The PDK used here is ASAP7 with modified .lib files: the timing, capacitance and power values were changed, while the .lef, .gds and wire RC files are unchanged. All results below are for the modified .lib, and differ from what the original PDK gives.

### src/rtl/alu_pkg.sv
// alu_pkg: shared definitions for the ALU command sequencer.
//   - ALUOp encodings OP_ADD..OP_NOT (101-111 are illegal)
//   - is_legal_op(): true for encodings the ALU implements
//   - state_t: sequencer FSM states
package alu_pkg;

    localparam logic [2:0] OP_ADD = 3'b000;
    localparam logic [2:0] OP_SUB = 3'b001;
    localparam logic [2:0] OP_AND = 3'b010;
    localparam logic [2:0] OP_OR  = 3'b011;
    localparam logic [2:0] OP_NOT = 3'b100;

    typedef enum logic [1:0] {
        IDLE  = 2'd0,
        ISSUE = 2'd1,
        RESP  = 2'd2
    } state_t;

    function automatic logic is_legal_op(input logic [2:0] op);
        return (op <= OP_NOT);
    endfunction

endpackage

### src/rtl/sync_cmd_fifo.sv
// sync_cmd_fifo: single-clock FIFO holding packed ALU commands.
// Ports:
//   clk, rst          clock, async active-high reset (empties the FIFO)
//   push, din         write request and data; ignored while full
//   pop, dout         read request and head data; ignored while empty
//   full, empty       occupancy flags, derived from registered state
module sync_cmd_fifo #(
    parameter int W     = 11,
    parameter int DEPTH = 4
) (
    input  logic         clk,
    input  logic         rst,
    input  logic         push,
    input  logic [W-1:0] din,
    input  logic         pop,
    output logic [W-1:0] dout,
    output logic         full,
    output logic         empty
);

    localparam int AW = $clog2(DEPTH);

    logic [W-1:0]  mem [DEPTH];
    logic [AW-1:0] wptr, rptr;
    // One extra bit so a full FIFO is distinguishable from an empty one.
    logic [AW:0]   count;
    logic          do_push, do_pop;

    assign full    = (count == (AW+1)'(DEPTH));
    assign empty   = (count == '0);
    assign do_push = push && !full;
    assign do_pop  = pop && !empty;
    assign dout    = mem[rptr];

    always_ff @(posedge clk or posedge rst) begin
        if (rst) begin
            wptr  <= '0;
            rptr  <= '0;
            count <= '0;
        end else begin
            // Pointers are AW bits wide, so DEPTH being a power of two
            // makes them wrap naturally.
            if (do_push) wptr <= wptr + AW'(1);
            if (do_pop)  rptr <= rptr + AW'(1);
            case ({do_push, do_pop})
                2'b10:   count <= count + (AW+1)'(1);
                2'b01:   count <= count - (AW+1)'(1);
                default: count <= count;
            endcase
        end
    end

    // Storage needs no reset; occupancy alone decides what is valid.
    always_ff @(posedge clk) begin
        if (do_push) mem[wptr] <= din;
    end

endmodule

### src/rtl/alu_cmd_sequencer.sv
// alu_cmd_sequencer: initiator side of the ALU interface.
// Buffers commands in a FIFO, issues them one at a time to a combinational
// ALU, captures Result/Zero and returns them on a valid/ready stream.
// Ports:
//   clk, rst                         clock, async active-high reset
//   cmd_valid/ready, cmd_a/b/op      command stream in
//   alu_a/b/op                       registered operands to the ALU
//   alu_result, alu_zero             combinational ALU outputs
//   rsp_valid/ready, rsp_result/zero/op/err   response stream out
//   busy                             work buffered or in flight
//   done_count                       responses handed off (wraps)
module alu_cmd_sequencer
    import alu_pkg::*;
#(
    parameter int WIDTH = 4,
    parameter int DEPTH = 4
) (
    input  logic             clk,
    input  logic             rst,
    input  logic             cmd_valid,
    output logic             cmd_ready,
    input  logic [WIDTH-1:0] cmd_a,
    input  logic [WIDTH-1:0] cmd_b,
    input  logic [2:0]       cmd_op,
    output logic [WIDTH-1:0] alu_a,
    output logic [WIDTH-1:0] alu_b,
    output logic [2:0]       alu_op,
    input  logic [WIDTH-1:0] alu_result,
    input  logic             alu_zero,
    output logic             rsp_valid,
    input  logic             rsp_ready,
    output logic [WIDTH-1:0] rsp_result,
    output logic             rsp_zero,
    output logic [2:0]       rsp_op,
    output logic             rsp_err,
    output logic             busy,
    output logic [7:0]       done_count
);

    localparam int CW = 2*WIDTH + 3;

    state_t           state, state_nxt;
    logic             fifo_full, fifo_empty;
    logic [CW-1:0]    head;
    logic [2:0]       head_op;
    logic [WIDTH-1:0] head_a, head_b;
    logic             pop, capture, rsp_done;
    logic [2:0]       op_q;    // op of the command in flight, legal or not
    logic             err_q;   // command in flight carries an illegal op

    assign cmd_ready = !fifo_full;
    assign head_op   = head[CW-1 -: 3];
    assign head_a    = head[2*WIDTH-1 -: WIDTH];
    assign head_b    = head[WIDTH-1:0];

    sync_cmd_fifo #(.W(CW), .DEPTH(DEPTH)) u_fifo (
        .clk   (clk),
        .rst   (rst),
        .push  (cmd_valid && cmd_ready),
        .din   ({cmd_op, cmd_a, cmd_b}),
        .pop   (pop),
        .dout  (head),
        .full  (fifo_full),
        .empty (fifo_empty)
    );

    always_ff @(posedge clk or posedge rst) begin
        if (rst) state <= IDLE;
        else     state <= state_nxt;
    end

    always_comb begin
        state_nxt = state;
        pop       = 1'b0;
        capture   = 1'b0;
        rsp_done  = 1'b0;
        case (state)
            IDLE: begin
                if (!fifo_empty) begin
                    pop       = 1'b1;
                    state_nxt = ISSUE;
                end
            end
            ISSUE: begin
                capture   = 1'b1;
                state_nxt = RESP;
            end
            RESP: begin
                if (rsp_ready) begin
                    rsp_done = 1'b1;
                    // Back-to-back issue keeps the rate at one response per 2 cycles.
                    if (!fifo_empty) begin
                        pop       = 1'b1;
                        state_nxt = ISSUE;
                    end else begin
                        state_nxt = IDLE;
                    end
                end
            end
            default: state_nxt = IDLE;
        endcase
    end

    // rsp_valid follows the state directly, so it drops as soon as rst rises.
    assign rsp_valid = (state == RESP);
    assign busy      = !fifo_empty || (state != IDLE);

    always_ff @(posedge clk or posedge rst) begin
        if (rst) begin
            alu_a      <= '0;
            alu_b      <= '0;
            alu_op     <= '0;
            op_q       <= '0;
            err_q      <= 1'b0;
            rsp_result <= '0;
            rsp_zero   <= 1'b0;
            rsp_op     <= '0;
            rsp_err    <= 1'b0;
            done_count <= '0;
        end else begin
            if (pop) begin
                op_q  <= head_op;
                err_q <= !is_legal_op(head_op);
                // An illegal op never reaches the ALU; its operand registers
                // keep the last legal command.
                if (is_legal_op(head_op)) begin
                    alu_a  <= head_a;
                    alu_b  <= head_b;
                    alu_op <= head_op;
                end
            end
            if (capture) begin
                rsp_result <= err_q ? '0   : alu_result;
                rsp_zero   <= err_q ? 1'b0 : alu_zero;
                rsp_op     <= op_q;
                rsp_err    <= err_q;
            end
            if (rsp_done) done_count <= done_count + 8'd1;
        end
    end

endmodule

### config.mk
export PLATFORM = asap7
export DESIGN_NAME = alu_cmd_sequencer
export DESIGN_NICKNAME = d
export VERILOG_FILES = /design/src/rtl/alu_pkg.sv /design/src/rtl/sync_cmd_fifo.sv /design/src/rtl/alu_cmd_sequencer.sv
export SDC_FILE = /design/constraint.sdc
export NUM_CORES = 1
export LEC_CHECK = 0
export ABC_AREA = 1
export BUFFER_PORTS_ARGS = -buffer_cell BUFx2_ASAP7_75t_R
export CAP_MARGIN = 0
export CORE_AREA = 1.5 1.5 12 12.2
export CORNER = TC
export DETAILED_ROUTE_END_ITERATION = 6
export DIE_AREA = 0 0 13.5 13.7
export GPL_TIMING_DRIVEN = 0
export PLACE_DENSITY_LB_ADDON = 0.3
export SYNTH_ARGS = -nofsm -noshare
export SYNTH_HDL_FRONTEND = slang
export SYNTH_SLANG_ARGS = --single-unit
export TC_NLDM_LIB_FILES = /design/modified/asap7sc7p5t_AO_RVT_TT_nldm_211120.lib /design/modified/asap7sc7p5t_INVBUF_RVT_TT_nldm_220122.lib /design/modified/asap7sc7p5t_OA_RVT_TT_nldm_211120.lib /design/modified/asap7sc7p5t_SIMPLE_RVT_TT_nldm_211120.lib /design/modified/asap7sc7p5t_SEQ_RVT_TT_nldm_220123.lib
### constraint.sdc
# times in ps, capacitances in fF
create_clock -name clk -period 680 [get_ports clk]
set_input_delay 68 -clock clk [delete_from_list [all_inputs] [get_ports clk]]
set_output_delay 68 -clock clk [all_outputs]
set_load 1 [all_outputs]
### asap7_excerpts/config.mk
# Some lines of asap7/config.mk
# The design's config.mk overrides what is set with ?=.
export DONT_USE_CELLS          = *x1p*_ASAP7* *xp*_ASAP7*
export DONT_USE_CELLS          += SDF* ICG*
export MIN_ROUTING_LAYER       ?= M2
export MIN_CLK_ROUTING_LAYER   ?= M4
export MAX_ROUTING_LAYER       ?= M7
### asap7_excerpts/tech.lef
# Some lines of asap7/lef/asap7_tech_1x_201209.lef
LAYER M2
  TYPE ROUTING ;
  DIRECTION HORIZONTAL ;
  WIDTH 0.018 ;
  PITCH 0.045 0.036 ;
END M2
LAYER M3
  TYPE ROUTING ;
  DIRECTION VERTICAL ;
  PITCH 0.036 ;
  WIDTH 0.018 ;
END M3
LAYER M4
  TYPE ROUTING ;
  DIRECTION HORIZONTAL ;
  PITCH 0.048 ;
  WIDTH 0.024 ;
END M4
LAYER M5
  TYPE ROUTING ;
  DIRECTION VERTICAL ;
  PITCH 0.048 ;
  WIDTH 0.024 ;
END M5
LAYER M6
  TYPE ROUTING ;
  DIRECTION HORIZONTAL ;
  PITCH 0.064 ;
  WIDTH 0.032 ;
END M6
LAYER M7
  TYPE ROUTING ;
  DIRECTION VERTICAL ;
  PITCH 0.064 ;
  WIDTH 0.032 ;
  TYPE ROUTING ;
  DIRECTION VERTICAL ;
END M7
# Some lines of asap7/lef/asap7sc7p5t_28_R_1x_220121a.lef
SITE asap7sc7p5t
  CLASS CORE ;
  SIZE 0.054 BY 0.270 ;
END asap7sc7p5t
### asap7_excerpts/setRC.tcl
# Some lines of asap7/setRC.tcl
# kohm/um and fF/um, for estimates until the routed wires are extracted.
set_layer_rc -layer M2 -resistance 4.62311E-02 -capacitance 1.84542E-01
set_layer_rc -layer M3 -resistance 3.63251E-02 -capacitance 1.53955E-01
set_layer_rc -layer M4 -resistance 2.03083E-02 -capacitance 1.89434E-01
set_layer_rc -layer M5 -resistance 1.93005E-02 -capacitance 1.71593E-01
set_layer_rc -layer M6 -resistance 1.18619E-02 -capacitance 1.76146E-01
set_layer_rc -layer M7 -resistance 1.25311E-02 -capacitance 1.47030E-01
set_wire_rc -signal -resistance 3.23151E-02 -capacitance 1.73323E-01
set_wire_rc -clock -resistance 5.13971E-02 -capacitance 1.44549E-01
### asap7_excerpts/modified/cells.lib
/* modified .lib (not the original values) */
/* Excerpt of the modified library that the flow read. Cells: for some kinds of gate, the type with
   the most instances after synthesis of the first run. It also covers part of the worst setup path
   after synthesis of the first run. Delay tables are given for some arcs of that path, cut to the
   rows and columns near its slews and loads. Of an arc's conditions, only those that set its delay
   on the path are kept. The other tables are samples, cut to their first index points. Units and
   nominal conditions, the same in each file, are given once. Everything else is left out. */
/* /design/modified/asap7sc7p5t_AO_RVT_TT_nldm_211120.lib (modified) */
library (asap7sc7p5t_AO_RVT_TT_nldm_211120) {
  delay_model : table_lookup;
  capacitive_load_unit (1,ff);
  leakage_power_unit : "1pW";
  time_unit : "1ps";
  voltage_unit : "1V";
  nom_voltage : 0.7;
  lu_table_template (delay_template_7x7_x1) {
    variable_1 : input_net_transition;
    variable_2 : total_output_net_capacitance;
  }
  cell (AO21x1_ASAP7_75t_R) {
    area : 0.08748;
    leakage_power () {
      value : 97.0664;
    }
    pin (Y) {
      direction : output;
      function : "(A1 * A2) + (B)";
      timing () {
        related_pin : "A1";
        timing_sense : positive_unate;
        timing_type : combinational;
        cell_rise (delay_template_7x7_x1) {
          index_1 ("5, 10, 20");
          index_2 ("0.72, 1.44");
          values ( \
            "22.2136, 26.5736", \
            "23.6896, 28.0475", \
            "26.4009, 30.7634" \
          );
        }
      }
    }
    pin (A1) {
      direction : input;
      capacitance : 0.66723;
    }
    pin (A2) {
      direction : input;
      capacitance : 0.684024;
    }
    pin (B) {
      direction : input;
      capacitance : 0.684884;
    }
  }
}
/* /design/modified/asap7sc7p5t_INVBUF_RVT_TT_nldm_220122.lib (modified) */
library (asap7sc7p5t_INVBUF_RVT_TT_nldm_211120) {
  lu_table_template (delay_template_7x7_x1) {
    variable_1 : input_net_transition;
    variable_2 : total_output_net_capacitance;
  }
  cell (BUFx2_ASAP7_75t_R) {
    area : 0.0729;
    leakage_power () {
      value : 125.512;
    }
    pin (Y) {
      direction : output;
      function : "A";
    }
    pin (A) {
      direction : input;
      capacitance : 0.544965;
    }
  }
  cell (BUFx3_ASAP7_75t_R) {
    area : 0.08748;
    pin (Y) {
      direction : output;
      function : "A";
      timing () {
        related_pin : "A";
        timing_sense : positive_unate;
        timing_type : combinational;
        cell_rise (delay_template_7x7_x1) {
          index_1 ("20, 40, 80");
          index_2 ("2.88, 5.76, 11.52, 23.04");
          values ( \
            "22.5429, 26.6914, 34.4136, 49.627", \
            "27.7883, 32.0062, 39.8257, 55.0229", \
            "34.9055, 39.1625, 46.9881, 62.2136" \
          );
        }
      }
    }
    pin (A) {
      direction : input;
      capacitance : 0.642182;
    }
  }
  cell (INVx1_ASAP7_75t_R) {
    area : 0.04374;
    leakage_power () {
      value : 87.9931;
    }
    pin (Y) {
      direction : output;
      function : "!A";
    }
    pin (A) {
      direction : input;
      capacitance : 0.706718;
    }
  }
  cell (INVx5_ASAP7_75t_R) {
    area : 0.10206;
    pin (Y) {
      direction : output;
      function : "!A";
      timing () {
        related_pin : "A";
        timing_sense : negative_unate;
        timing_type : combinational;
        cell_rise (delay_template_7x7_x1) {
          index_1 ("40, 80, 160");
          index_2 ("2.88, 5.76, 11.52");
          values ( \
            "20.9327, 27.8059, 38.1589", \
            "28.1259, 37.7388, 52.1441", \
            "37.9304, 51.0578, 71.0426" \
          );
        }
      }
    }
    pin (A) {
      direction : input;
      capacitance : 3.31454;
    }
  }
}
/* /design/modified/asap7sc7p5t_OA_RVT_TT_nldm_211120.lib (modified) */
library (asap7sc7p5t_OA_RVT_TT_nldm_211120) {
  lu_table_template (delay_template_7x7_x1) {
    variable_1 : input_net_transition;
    variable_2 : total_output_net_capacitance;
  }
  power_lut_template (power_template_7x7_x1) {
    variable_1 : input_transition_time;
    variable_2 : total_output_net_capacitance;
  }
  cell (OAI21x1_ASAP7_75t_R) {
    area : 0.11664;
    leakage_power () {
      value : 141.486;
    }
    pin (Y) {
      direction : output;
      function : "(!A1 * !A2) + (!B)";
      timing () {
        related_pin : "B";
        timing_sense : negative_unate;
        timing_type : combinational;
        when : "(!A1 * A2)";
        cell_rise (delay_template_7x7_x1) {
          index_1 ("20, 40");
          index_2 ("0.72, 1.44");
          values ( \
            "13.2797, 16.205", \
            "17.6652, 21.8327" \
          );
        }
      }
      internal_power () {
        related_pin : "B";
        when : "(!A1 * A2)";
        rise_power (power_template_7x7_x1) {
          index_1 ("5, 10, 20");
          index_2 ("0.72, 1.44");
          values ( \
            "0.224411, 0.226821", \
            "0.217874, 0.222239", \
            "0.215033, 0.216309" \
          );
        }
      }
    }
    pin (A1) {
      direction : input;
      capacitance : 0.867672;
    }
    pin (A2) {
      direction : input;
      capacitance : 0.742948;
    }
    pin (B) {
      direction : input;
      capacitance : 0.975538;
    }
  }
}
/* /design/modified/asap7sc7p5t_SIMPLE_RVT_TT_nldm_211120.lib (modified) */
library (asap7sc7p5t_SIMPLE_RVT_TT_nldm_211120) {
  lu_table_template (delay_template_7x7_x1) {
    variable_1 : input_net_transition;
    variable_2 : total_output_net_capacitance;
  }
  power_lut_template (power_template_7x7_x1) {
    variable_1 : input_transition_time;
    variable_2 : total_output_net_capacitance;
  }
  cell (AND2x2_ASAP7_75t_R) {
    area : 0.08748;
    leakage_power () {
      value : 205.207;
    }
    pin (Y) {
      direction : output;
      function : "(A * B)";
    }
    pin (A) {
      direction : input;
      capacitance : 0.386661;
    }
    pin (B) {
      direction : input;
      capacitance : 0.421058;
    }
  }
  cell (AND3x1_ASAP7_75t_R) {
    area : 0.08748;
    pin (Y) {
      direction : output;
      function : "(A * B * C)";
      timing () {
        related_pin : "A";
        timing_sense : positive_unate;
        timing_type : combinational;
        cell_rise (delay_template_7x7_x1) {
          index_1 ("20, 40");
          index_2 ("1.44, 2.88");
          values ( \
            "31.8696, 38.7789", \
            "37.2032, 44.2" \
          );
        }
      }
    }
    pin (A) {
      direction : input;
      capacitance : 0.471804;
    }
    pin (B) {
      direction : input;
      capacitance : 0.442412;
    }
    pin (C) {
      direction : input;
      capacitance : 0.441832;
    }
  }
  cell (NAND2x1_ASAP7_75t_R) {
    area : 0.08748;
    leakage_power () {
      value : 124.993;
    }
    pin (Y) {
      direction : output;
      function : "(!A) + (!B)";
      timing () {
        related_pin : "A";
        timing_sense : negative_unate;
        timing_type : combinational;
        cell_rise (delay_template_7x7_x1) {
          index_1 ("5, 10");
          index_2 ("0.72, 1.44");
          values ( \
            "12.3487, 15.8761", \
            "14.3901, 18.0333" \
          );
        }
      }
      internal_power () {
        related_pin : "B";
        rise_power (power_template_7x7_x1) {
          index_1 ("5, 10");
          index_2 ("0.72, 1.44");
          values ( \
            "0.116337, 0.120965", \
            "0.11176, 0.115386" \
          );
        }
      }
    }
    pin (A) {
      direction : input;
      capacitance : 0.881263;
    }
    pin (B) {
      direction : input;
      capacitance : 0.881395;
    }
  }
  cell (NOR2x1_ASAP7_75t_R) {
    area : 0.08748;
    leakage_power () {
      value : 80.4215;
    }
    pin (Y) {
      direction : output;
      function : "(!A * !B)";
      timing () {
        related_pin : "B";
        timing_sense : negative_unate;
        timing_type : combinational;
        cell_fall (delay_template_7x7_x1) {
          index_1 ("10, 20");
          index_2 ("0.72, 1.44, 2.88");
          values ( \
            "11.5073, 14.658, 20.8849", \
            "14.8363, 18.8393, 25.2311" \
          );
        }
      }
    }
    pin (A) {
      direction : input;
      capacitance : 0.811102;
    }
    pin (B) {
      direction : input;
      capacitance : 0.823916;
    }
  }
  cell (OR4x1_ASAP7_75t_R) {
    area : 0.10206;
    leakage_power () {
      value : 100.374;
    }
    pin (Y) {
      direction : output;
      function : "(A) + (B) + (C) + (D)";
      timing () {
        related_pin : "A";
        timing_sense : positive_unate;
        timing_type : combinational;
        cell_rise (delay_template_7x7_x1) {
          index_1 ("5, 10");
          index_2 ("0.72, 1.44, 2.88");
          values ( \
            "16.3308, 20.0403, 27.0861", \
            "18.3816, 22.0735, 29.1259" \
          );
        }
      }
    }
    pin (A) {
      direction : input;
      capacitance : 0.548481;
    }
    pin (B) {
      direction : input;
      capacitance : 0.507707;
    }
    pin (C) {
      direction : input;
      capacitance : 0.503955;
    }
    pin (D) {
      direction : input;
      capacitance : 0.521853;
    }
  }
  cell (TIEHIx1_ASAP7_75t_R) {
    area : 0.04374;
    leakage_power () {
      value : 1.16619;
    }
    pin (H) {
      direction : output;
      function : "1";
    }
  }
  cell (XOR2x2_ASAP7_75t_R) {
    area : 0.16038;
    leakage_power () {
      value : 222.544;
    }
    pin (Y) {
      direction : output;
      function : "(A * !B) + (!A * B)";
      timing () {
        related_pin : "A";
        timing_sense : positive_unate;
        timing_type : combinational;
        when : "!B";
        cell_rise (delay_template_7x7_x1) {
          index_1 ("5, 10, 20");
          index_2 ("1.44, 2.88");
          values ( \
            "30.2365, 35.3645", \
            "31.8199, 36.9444", \
            "34.7559, 39.8565" \
          );
        }
      }
    }
    pin (A) {
      direction : input;
      capacitance : 0.976087;
    }
    pin (B) {
      direction : input;
      capacitance : 1.03035;
    }
  }
}
/* /design/modified/asap7sc7p5t_SEQ_RVT_TT_nldm_220123.lib (modified) */
library (asap7sc7p5t_SEQ_RVT_TT_nldm_220123) {
  lu_table_template (delay_template_7x7) {
    variable_1 : input_net_transition;
    variable_2 : total_output_net_capacitance;
  }
  power_lut_template (passive_power_template_7x1) {
    variable_1 : input_transition_time;
  }
  cell (DFFASRHQNx1_ASAP7_75t_R) {
    area : 0.37908;
    pin (QN) {
      direction : output;
      function : "IQN";
      timing () {
        related_pin : "CLK";
        timing_sense : non_unate;
        timing_type : rising_edge;
        cell_fall (delay_template_7x7) {
          index_1 ("5, 10");
          index_2 ("2.88, 5.76, 11.52, 23.04");
          values ( \
            "100.824, 120.968, 153.39, 211.555", \
            "103.418, 123.562, 155.991, 214.15" \
          );
        }
      }
    }
    pin (CLK) {
      direction : input;
      capacitance : 0.388835;
    }
    pin (D) {
      direction : input;
      capacitance : 0.47181;
    }
    pin (RESETN) {
      direction : input;
      capacitance : 0.621424;
    }
    pin (SETN) {
      direction : input;
      capacitance : 0.906738;
    }
    ff (IQN,IQNN) {
      clear : "!SETN";
      clocked_on : "CLK";
      next_state : "!D";
      preset : "!RESETN";
    }
  }
  cell (DFFHQNx1_ASAP7_75t_R) {
    area : 0.2916;
    leakage_power () {
      value : 192.979;
    }
    pin (QN) {
      direction : output;
      function : "IQN";
    }
    pin (CLK) {
      direction : input;
      capacitance : 0.398778;
      internal_power () {
        when : "(!D * !QN)";
        fall_power (passive_power_template_7x1) {
          index_1 ("5, 10");
          values ( \
            "0.539407, 0.536181" \
          );
        }
      }
    }
    pin (D) {
      direction : input;
      capacitance : 0.46941;
    }
    ff (IQN,IQNN) {
      clocked_on : "CLK";
      next_state : "!D";
    }
  }
}
Results with the modified .lib:
== Cells and area after synthesis of the first run, for the excerpt's cell types ==
Cells by type
  OAI21x1: number 73, total area 8.515 µm²
  NAND2x1: number 54, total area 4.724 µm²
  DFFHQNx1: number 44, total area 12.830 µm²
  DFFASRHQNx1: number 41, total area 15.542 µm²
  INVx1: number 41, total area 1.793 µm²
  AND2x2: number 23, total area 2.012 µm²
  AO21x1: number 22, total area 1.925 µm²
  NOR2x1: number 19, total area 1.662 µm²
  XOR2x2: number 11, total area 1.764 µm²
  BUFx2: number 9, total area 0.656 µm²
  AND3x1: number 8, total area 0.700 µm²
  BUFx3: number 5, total area 0.437 µm²
  INVx5: number 1, total area 0.102 µm²
  OR4x1: number 1, total area 0.102 µm²
  TIEHIx1: number 1, total area 0.044 µm²
  types not in the excerpt (15): number 43, total area 6.036 µm²
  all cells: number 396, total area 58.845 µm²

== Cell delays on the worst setup path before layout of the first run ==
OpenSTA, ideal clock, no wires.
Launch
  path type: reg-to-reg
  clock arrival at the launching flip-flop: 0.0 ps
Arc by arc
  DFFASRHQNx1: arc CLK -> QN, edges rise -> fall, input slew 0.0 ps, fanout 6, load 7.15 fF, cell delay 126.2 ps, arrival at the output 126.2 ps
  INVx5: arc A -> Y, edges fall -> rise, input slew 97.5 ps, fanout 4, load 4.86 fF, cell delay 37.4 ps, arrival at the output 163.6 ps
  BUFx12f: arc A -> Y, edges rise -> rise, input slew 44.3 ps, fanout 10, load 7.86 fF, cell delay 26.5 ps, arrival at the output 190.1 ps
  NOR2x1: arc B -> Y, edges rise -> fall, input slew 12.1 ps, fanout 1, load 0.74 fF, cell delay 12.3 ps, arrival at the output 202.4 ps
  OAI21x1: arc A2 -> Y, edges fall -> rise, input slew 22.6 ps, fanout 2, load 1.62 fF, cell delay 24.4 ps, arrival at the output 226.8 ps
  AND3x1: arc A -> Y, edges rise -> rise, input slew 31.4 ps, fanout 2, load 1.51 fF, cell delay 35.3 ps, arrival at the output 262.1 ps
  BUFx3: arc A -> Y, edges rise -> rise, input slew 21.3 ps, fanout 10, load 9.20 fF, cell delay 31.6 ps, arrival at the output 293.7 ps
  OAI21x1: arc A1 -> Y, edges rise -> fall, input slew 30.7 ps, fanout 1, load 0.98 fF, cell delay 16.9 ps, arrival at the output 310.6 ps
  OAI21x1: arc B -> Y, edges fall -> rise, input slew 22.8 ps, fanout 1, load 0.47 fF, cell delay 12.8 ps, arrival at the output 323.4 ps
End of the path
  data arrival time: 323.4 ps
  data required time: 640.7 ps
  slack: 317.2 ps

Results with the modified .lib:
==> results of run 1 <==
synth_stat cells, types with 3 or more instances:
library cell and number:
OAI21x1 73, NOR2x2 6, DFFASRHQNx1 41, NAND2x1 54, AND3x1 8, XOR2x2 11
AND2x2 23, DFFHQNx1 44, BUFx2 9, INVx1 41, AO21x1 22, BUFx3 5
NAND3x1 4, AO22x1 5, BUFx6f 3, AOI21x1 4, OAI22x1 8, NOR2x1 19
path summary, 6_finish.rpt:
path                             startpoint          endpoint
max in group asynchronous               rst          alu_b[2]
hold reg to reg            u_fifo.mem[2][1]  u_fifo.mem[2][1]
setup / recovery             u_fifo.rptr[1]          alu_a[1]
hold / removal                          rst     done_count[0]
min in group clk              alu_result[3]     rsp_result[3]
setup reg to reg             u_fifo.rptr[1]          alu_a[1]
layout make-up:
cell class / instances / area share (%)
Sequential cell: 85 / 41.6
Multi-Input combinational cell: 248 / 39.0
Timing Repair Buffer: 51 / 5.64
Tap cell: 78 / 3.34
Inverter: 44 / 2.97
Buffer: 18 / 2.63
Tie cell: 41 / 2.63
Clock buffer: 15 / 2.05
Clock inverter: 1 / 0.0855
routing by layer:
layer	global-route usage [%]	up-vias
M5	2.04	0
M2	16.5	2032
M6	0	0
M1	-	1438
M7	0	-
M4	2.09	26
M3	13.6	148
registers in the layout, summed over array words and instances (netlist names):
signal / count
state: 2
rsp_result: 4
u_fifo.rptr: 2
rsp_err: 1
rsp_op: 3
u_fifo.wptr: 2
err_q: 1
rsp_zero: 1
u_fifo.mem: 44
alu_op: 3
op_q: 3
alu_b: 4
alu_a: 4
done_count: 8
u_fifo.count: 3
power by group through the flow:
stage	combinational [mW]	clock (mW)	sequential [mW]
after global placement	0.307	0	0.308
after detailed placement	0.313	0	0.310
final	0.309	0.0596	0.303
after CTS	0.314	0.0607	0.304
after floorplan	0.258	0	0.303
after global routing	0.331	0.0649	0.308
logic make-up (layout without fill, tap and decap cells):
kind of cell	after synthesis	after routing	share of synthesized area, %
buf+inv	62	129	6.47
xor+xnor	12	12	3.27
flops	85	85	48.2
simple gates	122	122	20.0
other cells	1	41	0.0743
compound gates	114	114	22.0
cell usage in the layout, fill, tap and decap left out, types with 8 or more instances in the layout:
cell         synthesis  routed
AND2x2              23      23
AND3x1               8       8
AO21x1              22      22
BUFx2                9      71
DFFASRHQNx1         41      41
DFFHQNx1            44      44
INVx1               41      40
NAND2x1             54      54
NOR2x1              19      19
OAI21x1             73      73
OAI22x1              8       8
TIEHIx1              1      41
XOR2x2              11      11
worst reg2reg max path, stage by stage, from the launching register on:
cell,delay [ps]
DFFASRHQNx1,146
INVx5,42
BUFx12f,28
NOR2x1,16
OAI21x1,29
AND3x1,39
BUFx3,33
OAI21x1,20
OAI21x1,14
==> flow_summary.ini, run 1 <==
[clocking]
clk_pin_slew_ps = 37
cts_tree = done
cts_made_buffers = 9
clockBufferDepth = 2
htree_levels = 3
ctsHoldBuffers = 0
clk_latency_ps = 65
clockRootBuffer = BUFx2
cts_resized = 0
postCtsSetupBuffers = 0
clock-sinks = 85

[setup_path]
r2r_slack_ps = 286
critPathSlowestCell = DFFASRHQNx1
worstSetupStartpointType = flop
cpPeakStageDelay_ps = 146
critPathKind = flop to flop
required_ps = 716
crit_path_cell_trace = INVx5 -> BUFx12f -> NOR2x1 -> OAI21x1 -> AND3x1 -> BUFx3 -> OAI21x1 -> OAI21x1
critical_path_buf_inv_count = 3
critical_path_arrival_ps = 430
reg2reg_depth = 8
cpMostUsedCell = OAI21x1
cp_num_cells = 8
endpoint_kind = flop
crit_fanout = 10
cpLargestDelayFamily = flip-flops

[power_and_ir_drop]
switchingPower_mw = 0.289
internal_power_mw = 0.384
p_leak_nw = 48.7
swShare_pct = 42.9
ir_drop_v = 0.00318
p_total_mw = 0.672
p_comb_share_pct = 46.0
seqPwrFrac_pct = 45.1
power.density_mw_per_mm2 = 9860
clockPowerShare_pct = 8.9

[detailed_routing]
drtIter0Drc = 52
ant_nets = 0
wl_m4_um = 73
routedLengthm2_um = 419
wl_um = 1030
wl_m3_um = 509
via_count = 3644
drtPass1Iterations = 3
dr.max_layer_used = M5
routed_via_density = 6.27
routedWlPerCell_um = 1.77
drcViolationCount = 0

[timing]
worst_pin_slew_ps = 139
hold_viol_final = 0
fin_skew_ps = 7.44
worst_hold_slack_ps = 9.41
period_share_pct = 57.9
fmax_mhz = 2540
fin_ws_ps = 286
drv_slew = 0
max-slew-margin-rel_pct = 56.7
layout_min_cycle_time_ps = 394
fin_tns_setup_ps = 0
finalSetupViolations = 0
grt_setup_unrepaired = false

[yosys]
yosys-top-cells-area = DFFASRHQNx1, DFFHQNx1, OAI21x1
synth_seq_cells = 85
syn_area_per_cell_um2 = 0.149
syn_inst = 396
yosys_warnings = 1
synthArstFlopShare_pct = 48.2
seq_area_frac_synth_pct = 48.2
synth_top_area_share_pct = 26.4
ys_types = 30
synthFlopType = DFFHQNx1
synth_area_um2 = 58.8
synth_top_area_cell = DFFASRHQNx1

[die]
dieWidth_um = 13.5
io-pin-count = 51
initial_core_util_pct = 53.3
die_area_um2 = 185
core_area_um2 = 110
rows = 39
die_height_um = 13.7

[finish]
drive_above_1_share_pct = 27.2
fin_nets = 518
fin_util_pct = 61.8
stdcell_count = 581
regArea_um2 = 28.4
diodes = 0
multi_input_comb_area_um2 = 26.6
num-fill-cells = 593
area_delta_synth_final_pct = 15.9
final_cell_area_um2 = 68.2

[grt]
grt_usage_pct = 6.99
overflow = 0
grt_pass1_vias = 3425
grt_pass1_wl_um = 1690
grt_max_degree = 25

[place]
place_area_um2 = 66.7
hpwlAfterDp_um = 794
place_ws_ps = 293
dp.cells = 565
gp_congestion = 0.536
portBuffers = 50

[run_status]
outcome = complete, no violations

[worst_hold_path]
worstHoldPathType = primary input to asynchronous set/reset pin

[run]
maxCapViolCount = 0
Note: power is estimated with default switching activity, not from simulation.
==> run 2, diff against run 1 <==
--- a/config.mk
+++ b/config.mk
@@ -5,7 +5,7 @@
 export SDC_FILE = /design/constraint.sdc
 export NUM_CORES = 1
 export LEC_CHECK = 0
-export ABC_AREA = 1
+export ABC_AREA = 0
 export BUFFER_PORTS_ARGS = -buffer_cell BUFx2_ASAP7_75t_R
 export CAP_MARGIN = 0
 export CORE_AREA = 1.5 1.5 12 12.2
==> constraint.sdc (replaced) <==
# times in ps, capacitances in fF
create_clock -name clk -period 320 [get_ports clk]
set_input_delay 32 -clock clk [delete_from_list [all_inputs] [get_ports clk]]
set_output_delay 32 -clock clk [all_outputs]
set_load 1 [all_outputs]
Results with the modified .lib:
==> flow_summary.ini, run 2 <==
[run_status]
outcome = finished with violations
violations = negative setup slack

[setup_path]
crit_fanout = 7
reg2reg_depth = 7
critPathKind = flop to flop
endpoint_kind = flop
worstSetupStartpointType = flop
required_ps = 363
critical_path_arrival_ps = 410

[finish]
fin_nets = 603
mostFrequentLayoutCell = BUFx2
num-fill-cells = 491
regArea_um2 = 28.4
area_delta_synth_final_pct = 36.4
top_regs = u_fifo.mem: 44 flops, done_count: 8 flops
diodes = 0
regMostFlops = u_fifo.mem
fin_util_pct = 69.9
final_cell_mix = BUFx2, INVx1, AO21x1, DFFHQNx1
multi_input_comb_area_um2 = 25.9
drive_above_1_share_pct = 47.3
stdcell_count = 666
largest_register_ffs = 44

[grt]
overflow = 0
grt_pass1_vias = 3906
grt_usage_pct = 8.20
grt_max_degree = 26
grt_pass1_wl_um = 1950

[worst_hold_path]
worstHoldPathType = primary input to flop
min_path_cells = 4

[clocking]
clockRootBuffer = BUFx2
htree_levels = 3
cts_made_buffers = 9
clock-sinks = 85
cts_tree = done
clk_latency_ps = 66
clk_pin_slew_ps = 39
clockBufferDepth = 2

[die]
core_area_um2 = 110
rows = 39
die_area_um2 = 185
io-pin-count = 51
die_height_um = 13.7
dieWidth_um = 13.5
initial_core_util_pct = 51.2

[detailed_routing]
routed_via_density = 6.30
routedWlPerCell_um = 1.89
drtPass1Iterations = 3
drcViolationCount = 0
wl_um = 1260
drtIter0Drc = 130
via_count = 4197
ant_nets = 0

[timing]
layout_min_cycle_time_ps = 367
worst_pin_slew_ps = 96.5
grt_setup_unrepaired = true
max-slew-margin-rel_pct = 69.8
fin_skew_ps = 6.17
fin_ws_ps = -47.5
hold_viol_final = 0
drv_slew = 0
period_share_pct = 115
fmax_mhz = 2720
finalSetupViolations = 65
worst_hold_slack_ps = 3.09

[yosys]
synthFlopType = DFFHQNx1
yosys_warnings = 1
syn_area_per_cell_um2 = 0.138
synthArstFlopShare_pct = 48.2
yosysMostFrequentCell = INVx1
yosys-top-cells-area = DFFASRHQNx1, DFFHQNx1, AO21x1
synth_top_area_share_pct = 27.5
netlist_top_cells_count = INVx1, AO21x1, NOR2x1
ys_types = 27
synth_seq_cells = 85
seq_area_frac_synth_pct = 50.2
syn_inst = 408
synth_top_area_cell = DFFASRHQNx1
synth_area_um2 = 56.5

[place]
place_ws_ps = -105
gp_congestion = 0.515
portBuffers = 50
hpwlAfterDp_um = 756
dp.cells = 577

[run]
maxCapViolCount = 0

[power_and_ir_drop]
power.density_mw_per_mm2 = 21500
ir_drop_v = 0.00809
p_leak_nw = 59.6
-- run 2: final timing paths --
kind	from	endpoint	slack (ps)
max	u_fifo.rptr[0]	alu_b[3]	-47
min	cmd_valid	u_fifo.count[2]	3
max reg2reg	u_fifo.rptr[0]	alu_b[3]	-47
min reg2reg	op_q[2]	op_q[2]	89
max in group asynchronous	rst	u_fifo.count[0]	227
min in group asynchronous	rst	alu_b[3]	19
-- run 2: layout make-up --
type                            instances  share of cell area [%]
Buffer                                 17                    3.67
Clock buffer                           11                    1.51
Clock inverter                          5                   0.435
Inverter                               62                    3.59
Multi-Input combinational cell        233                    33.6
Sequential cell                        85                    36.8
Tap cell                               78                    2.95
Tie cell                               41                    2.33
Timing Repair Buffer                  134                    15.1
-- run 2: repair_timing --
item | in CTS | in global routing
pin swaps | 31 | 20
setup buffers | 31 | 9
cloned | 7 | 1
hold buffers | 36 | 3
endpoints found under the hold margin | 66 | 9
resized for setup | 49 | 32
setup endpoints to repair | 69 | 74
-- run 2: kinds of logic after synthesis --
family | synth area share (%)
flops | 50.2
compound gates | 19.1
xor+xnor | 3.17
other cells | 0.0774
simple gates | 18.6
buf+inv | 8.83
-- run 2: through the flow --
step	total power [mW]	instance area [µm²]	setup TNS, ps
after floorplan	1.25	59.5	-841
after global placement	1.37	65.4	-2017
after detailed placement	1.39	65.7	-2299
after CTS	1.60	74.6	-835
after global routing	1.73	77.1	-1410
final	1.66	77.1	-921
-- run 2: power by group --
part / switching, mW / internal, mW / leakage, nW
clock: 0.101 / 0.0358 / 1.86
sequential: 0.125 / 0.548 / 14.7
combinational: 0.452 / 0.394 / 43.1
-- run 2: layer usage --
metal | part of all wire, % | vias up | global-route usage [%] | routed length, µm
M5 | 2.7 | 0 | 2.51 | 34
M1 | - | 1618 | - | -
M2 | 35 | 2296 | 18.0 | 447
M6 | 0 | 0 | 0 | 0
M4 | 9.4 | 35 | 2.05 | 119
M7 | 0 | - | 0 | 0
M3 | 52 | 248 | 17.3 | 658
-- run 2: critical path: stages (launching register included) --
cell and delay [ps]:
DFFASRHQNx1 104, BUFx3 33, NAND2x1 11, OA211x2 54
OR4x1 56, AOI21x1 29, BUFx6f 25, OA22x2 30
==> run 3, diff against run 2 <==
--- a/config.mk
+++ b/config.mk
@@ -6,12 +6,12 @@
 export NUM_CORES = 1
 export LEC_CHECK = 0
 export ABC_AREA = 0
-export BUFFER_PORTS_ARGS = -buffer_cell BUFx2_ASAP7_75t_R
 export CAP_MARGIN = 0
-export CORE_AREA = 1.5 1.5 12 12.2
+export CORE_AREA = 1.5 1.5 11.8 12
 export CORNER = TC
 export DETAILED_ROUTE_END_ITERATION = 6
-export DIE_AREA = 0 0 13.5 13.7
+export DIE_AREA = 0 0 13.3 13.5
+export DONT_BUFFER_PORTS = 1
 export GPL_TIMING_DRIVEN = 0
 export PLACE_DENSITY_LB_ADDON = 0.3
 export SYNTH_ARGS = -nofsm -noshare
Results with the modified .lib:
==> flow_summary.ini, run 3 (synthesis results as in run 2) <==
[run_status]
outcome = finished with violations
violations = negative setup slack

[detailed_routing]
drtIter0Drc = 89
routedWlPerCell_um = 1.89
drtPass1Iterations = 4
drcViolationCount = 0
ant_nets = 0
via_count = 4050
routed_via_density = 6.39
wl_um = 1200

[finish]
fin_util_pct = 71.0
regMostFlops = u_fifo.mem
diodes = 0
largest_register_ffs = 44
final_cell_area_um2 = 74.8
area_delta_synth_final_pct = 32.3
multi_input_comb_area_um2 = 25.7
final_cell_mix = BUFx2, INVx1, AO21x1, DFFHQNx1
num-fill-cells = 488
top_regs = u_fifo.mem: 44 flops, done_count: 8 flops
fin_nets = 573
mostFrequentLayoutCell = BUFx2
drive_above_1_share_pct = 44.4
regArea_um2 = 28.4

[setup_path]
worstSetupStartpointType = flop
reg2reg_from = u_fifo.rptr[1]
crit_path_cell_trace = INVx2 -> BUFx6f -> OA211x2 -> OR4x1 -> AOI21x1 -> BUFx6f -> OA22x2
rr_endpoint = alu_b[0]
crit_fanout = 5
r2r_slack_ps = -50
cpPeakStageDelay_ps = 115
endpoint_kind = flop
cpMostUsedCell = BUFx6f
required_ps = 362
reg2reg_depth = 7
critPathSlowestCell = DFFASRHQNx1
critical_path_arrival_ps = 412
critPathKind = flop to flop

[timing]
grt_setup_unrepaired = true
max-slew-margin-rel_pct = 70.9
finalSetupViolations = 37
fin_skew_ps = 7.98
period_share_pct = 116
fin_ws_ps = -50.0
fmax_mhz = 2700
layout_min_cycle_time_ps = 370
hold_viol_final = 0
worst_hold_slack_ps = 6.74
worst_pin_slew_ps = 93.1
drv_slew = 0

[clocking]
htree_levels = 3
clock-sinks = 85
clk_latency_ps = 68
cts_made_buffers = 9
clockRootBuffer = BUFx2
clk_pin_slew_ps = 42
clockBufferDepth = 2
cts_tree = done

[power_and_ir_drop]
p_leak_nw = 57.9
power.density_mw_per_mm2 = 21700
clockPowerShare_pct = 8.7
internal_power_mw = 0.958
p_comb_share_pct = 49.9
switchingPower_mw = 0.665
swShare_pct = 41.0
seqPwrFrac_pct = 41.3
ir_drop_v = 0.00859

[die]
die_area_um2 = 180
io-pin-count = 51
die_height_um = 13.5
dieWidth_um = 13.3
initial_core_util_pct = 53.7
rows = 38
core_area_um2 = 105

[worst_hold_path]
worstHoldPathType = primary input to asynchronous set/reset pin

[grt]
grt_pass1_vias = 3690
grt_pass1_wl_um = 1820
grt_max_degree = 22
overflow = 0
grt_usage_pct = 7.95

[place]
place_ws_ps = -106
portBuffers = 0
hpwlAfterDp_um = 757
place_area_um2 = 62.1
gp_congestion = 0.519

[run]
maxCapViolCount = 0
## run 3: changes by cell type in the layout (fill, tap and decap cells not counted), moves of 2 or more
cell	change
BUFx2	-28
BUFx3	-5
BUFx6f	+2
NOR2x1	+2
NOR2x2	-2
## run 3: worst max-delay path by stage
stage,from,endpoint,slack (ps),cells after the start
floorplan,u_fifo.rptr[0],alu_a[0],-70,6
finish,u_fifo.rptr[1],alu_b[0],-50,7
detailed placement,u_fifo.rptr[0],alu_b[1],-106,6
global placement,u_fifo.rptr[0],alu_b[1],-103,6
global route,u_fifo.rptr[1],alu_a[1],-61,7
CTS,u_fifo.rptr[1],alu_a[1],-50,7
## run 3: final cells by class
cell class | count | area share (%)
plain buffers | 20 | 4.35
clock buffers | 10 | 1.46
clock inverters | 6 | 0.585
inverters | 62 | 3.73
multi-input cells | 233 | 34.4
flip-flops and latches | 85 | 38.0
well taps | 76 | 2.96
tie cells | 41 | 2.40
repair buffers | 101 | 12.2
## run 3: power by group through the flow
stage / clock (mW) / sequential [mW] / combinational (mW)
2_1_floorplan: 0 / 0.665 / 0.588
3_3_place_gp: 0 / 0.676 / 0.661
3_5_place_dp: 0 / 0.679 / 0.673
4_1_cts: 0.142 / 0.657 / 0.753
5_1_grt: 0.153 / 0.681 / 0.856
6_report: 0.142 / 0.671 / 0.810
## run 3: layer usage
metal / vias up / wire (µm) / GRT usage (%)
M7: - / 0 / 0
M6: 0 / 0 / 0
M5: 0 / 30 / 2.62
M4: 29 / 106 / 2.10
M3: 216 / 619 / 16.5
M2: 2248 / 442 / 17.5
M1: 1557 / - / -
## run 3: per-stage QoR
step | std cells | setup TNS, ps | power [mW]
finish | 634 | -702 | 1.62
global route | 634 | -1385 | 1.69
CTS | 621 | -677 | 1.55
detailed placement | 526 | -2182 | 1.35
global placement | 524 | -1954 | 1.34
floorplan | 448 | -841 | 1.25
## run 3: timing repair
action                     in CTS  in global routing
hold buffers                   55                  5
hold endpoints to repair       95                  5
setup endpoints to repair      69                 64
gates resized for setup        25                 52
gates cloned                    5                  3
setup buffers                  27                  6
pin swaps                      10                 17
## run 3: critical path, delay by kind of cell (launching register included)
| kind | cells | cell delay [ps] |
|---|---|---|
| compound gates | 3 | 108 |
| buf+inv | 3 | 72 |
| flops | 1 | 115 |
| simple gates | 1 | 51 |
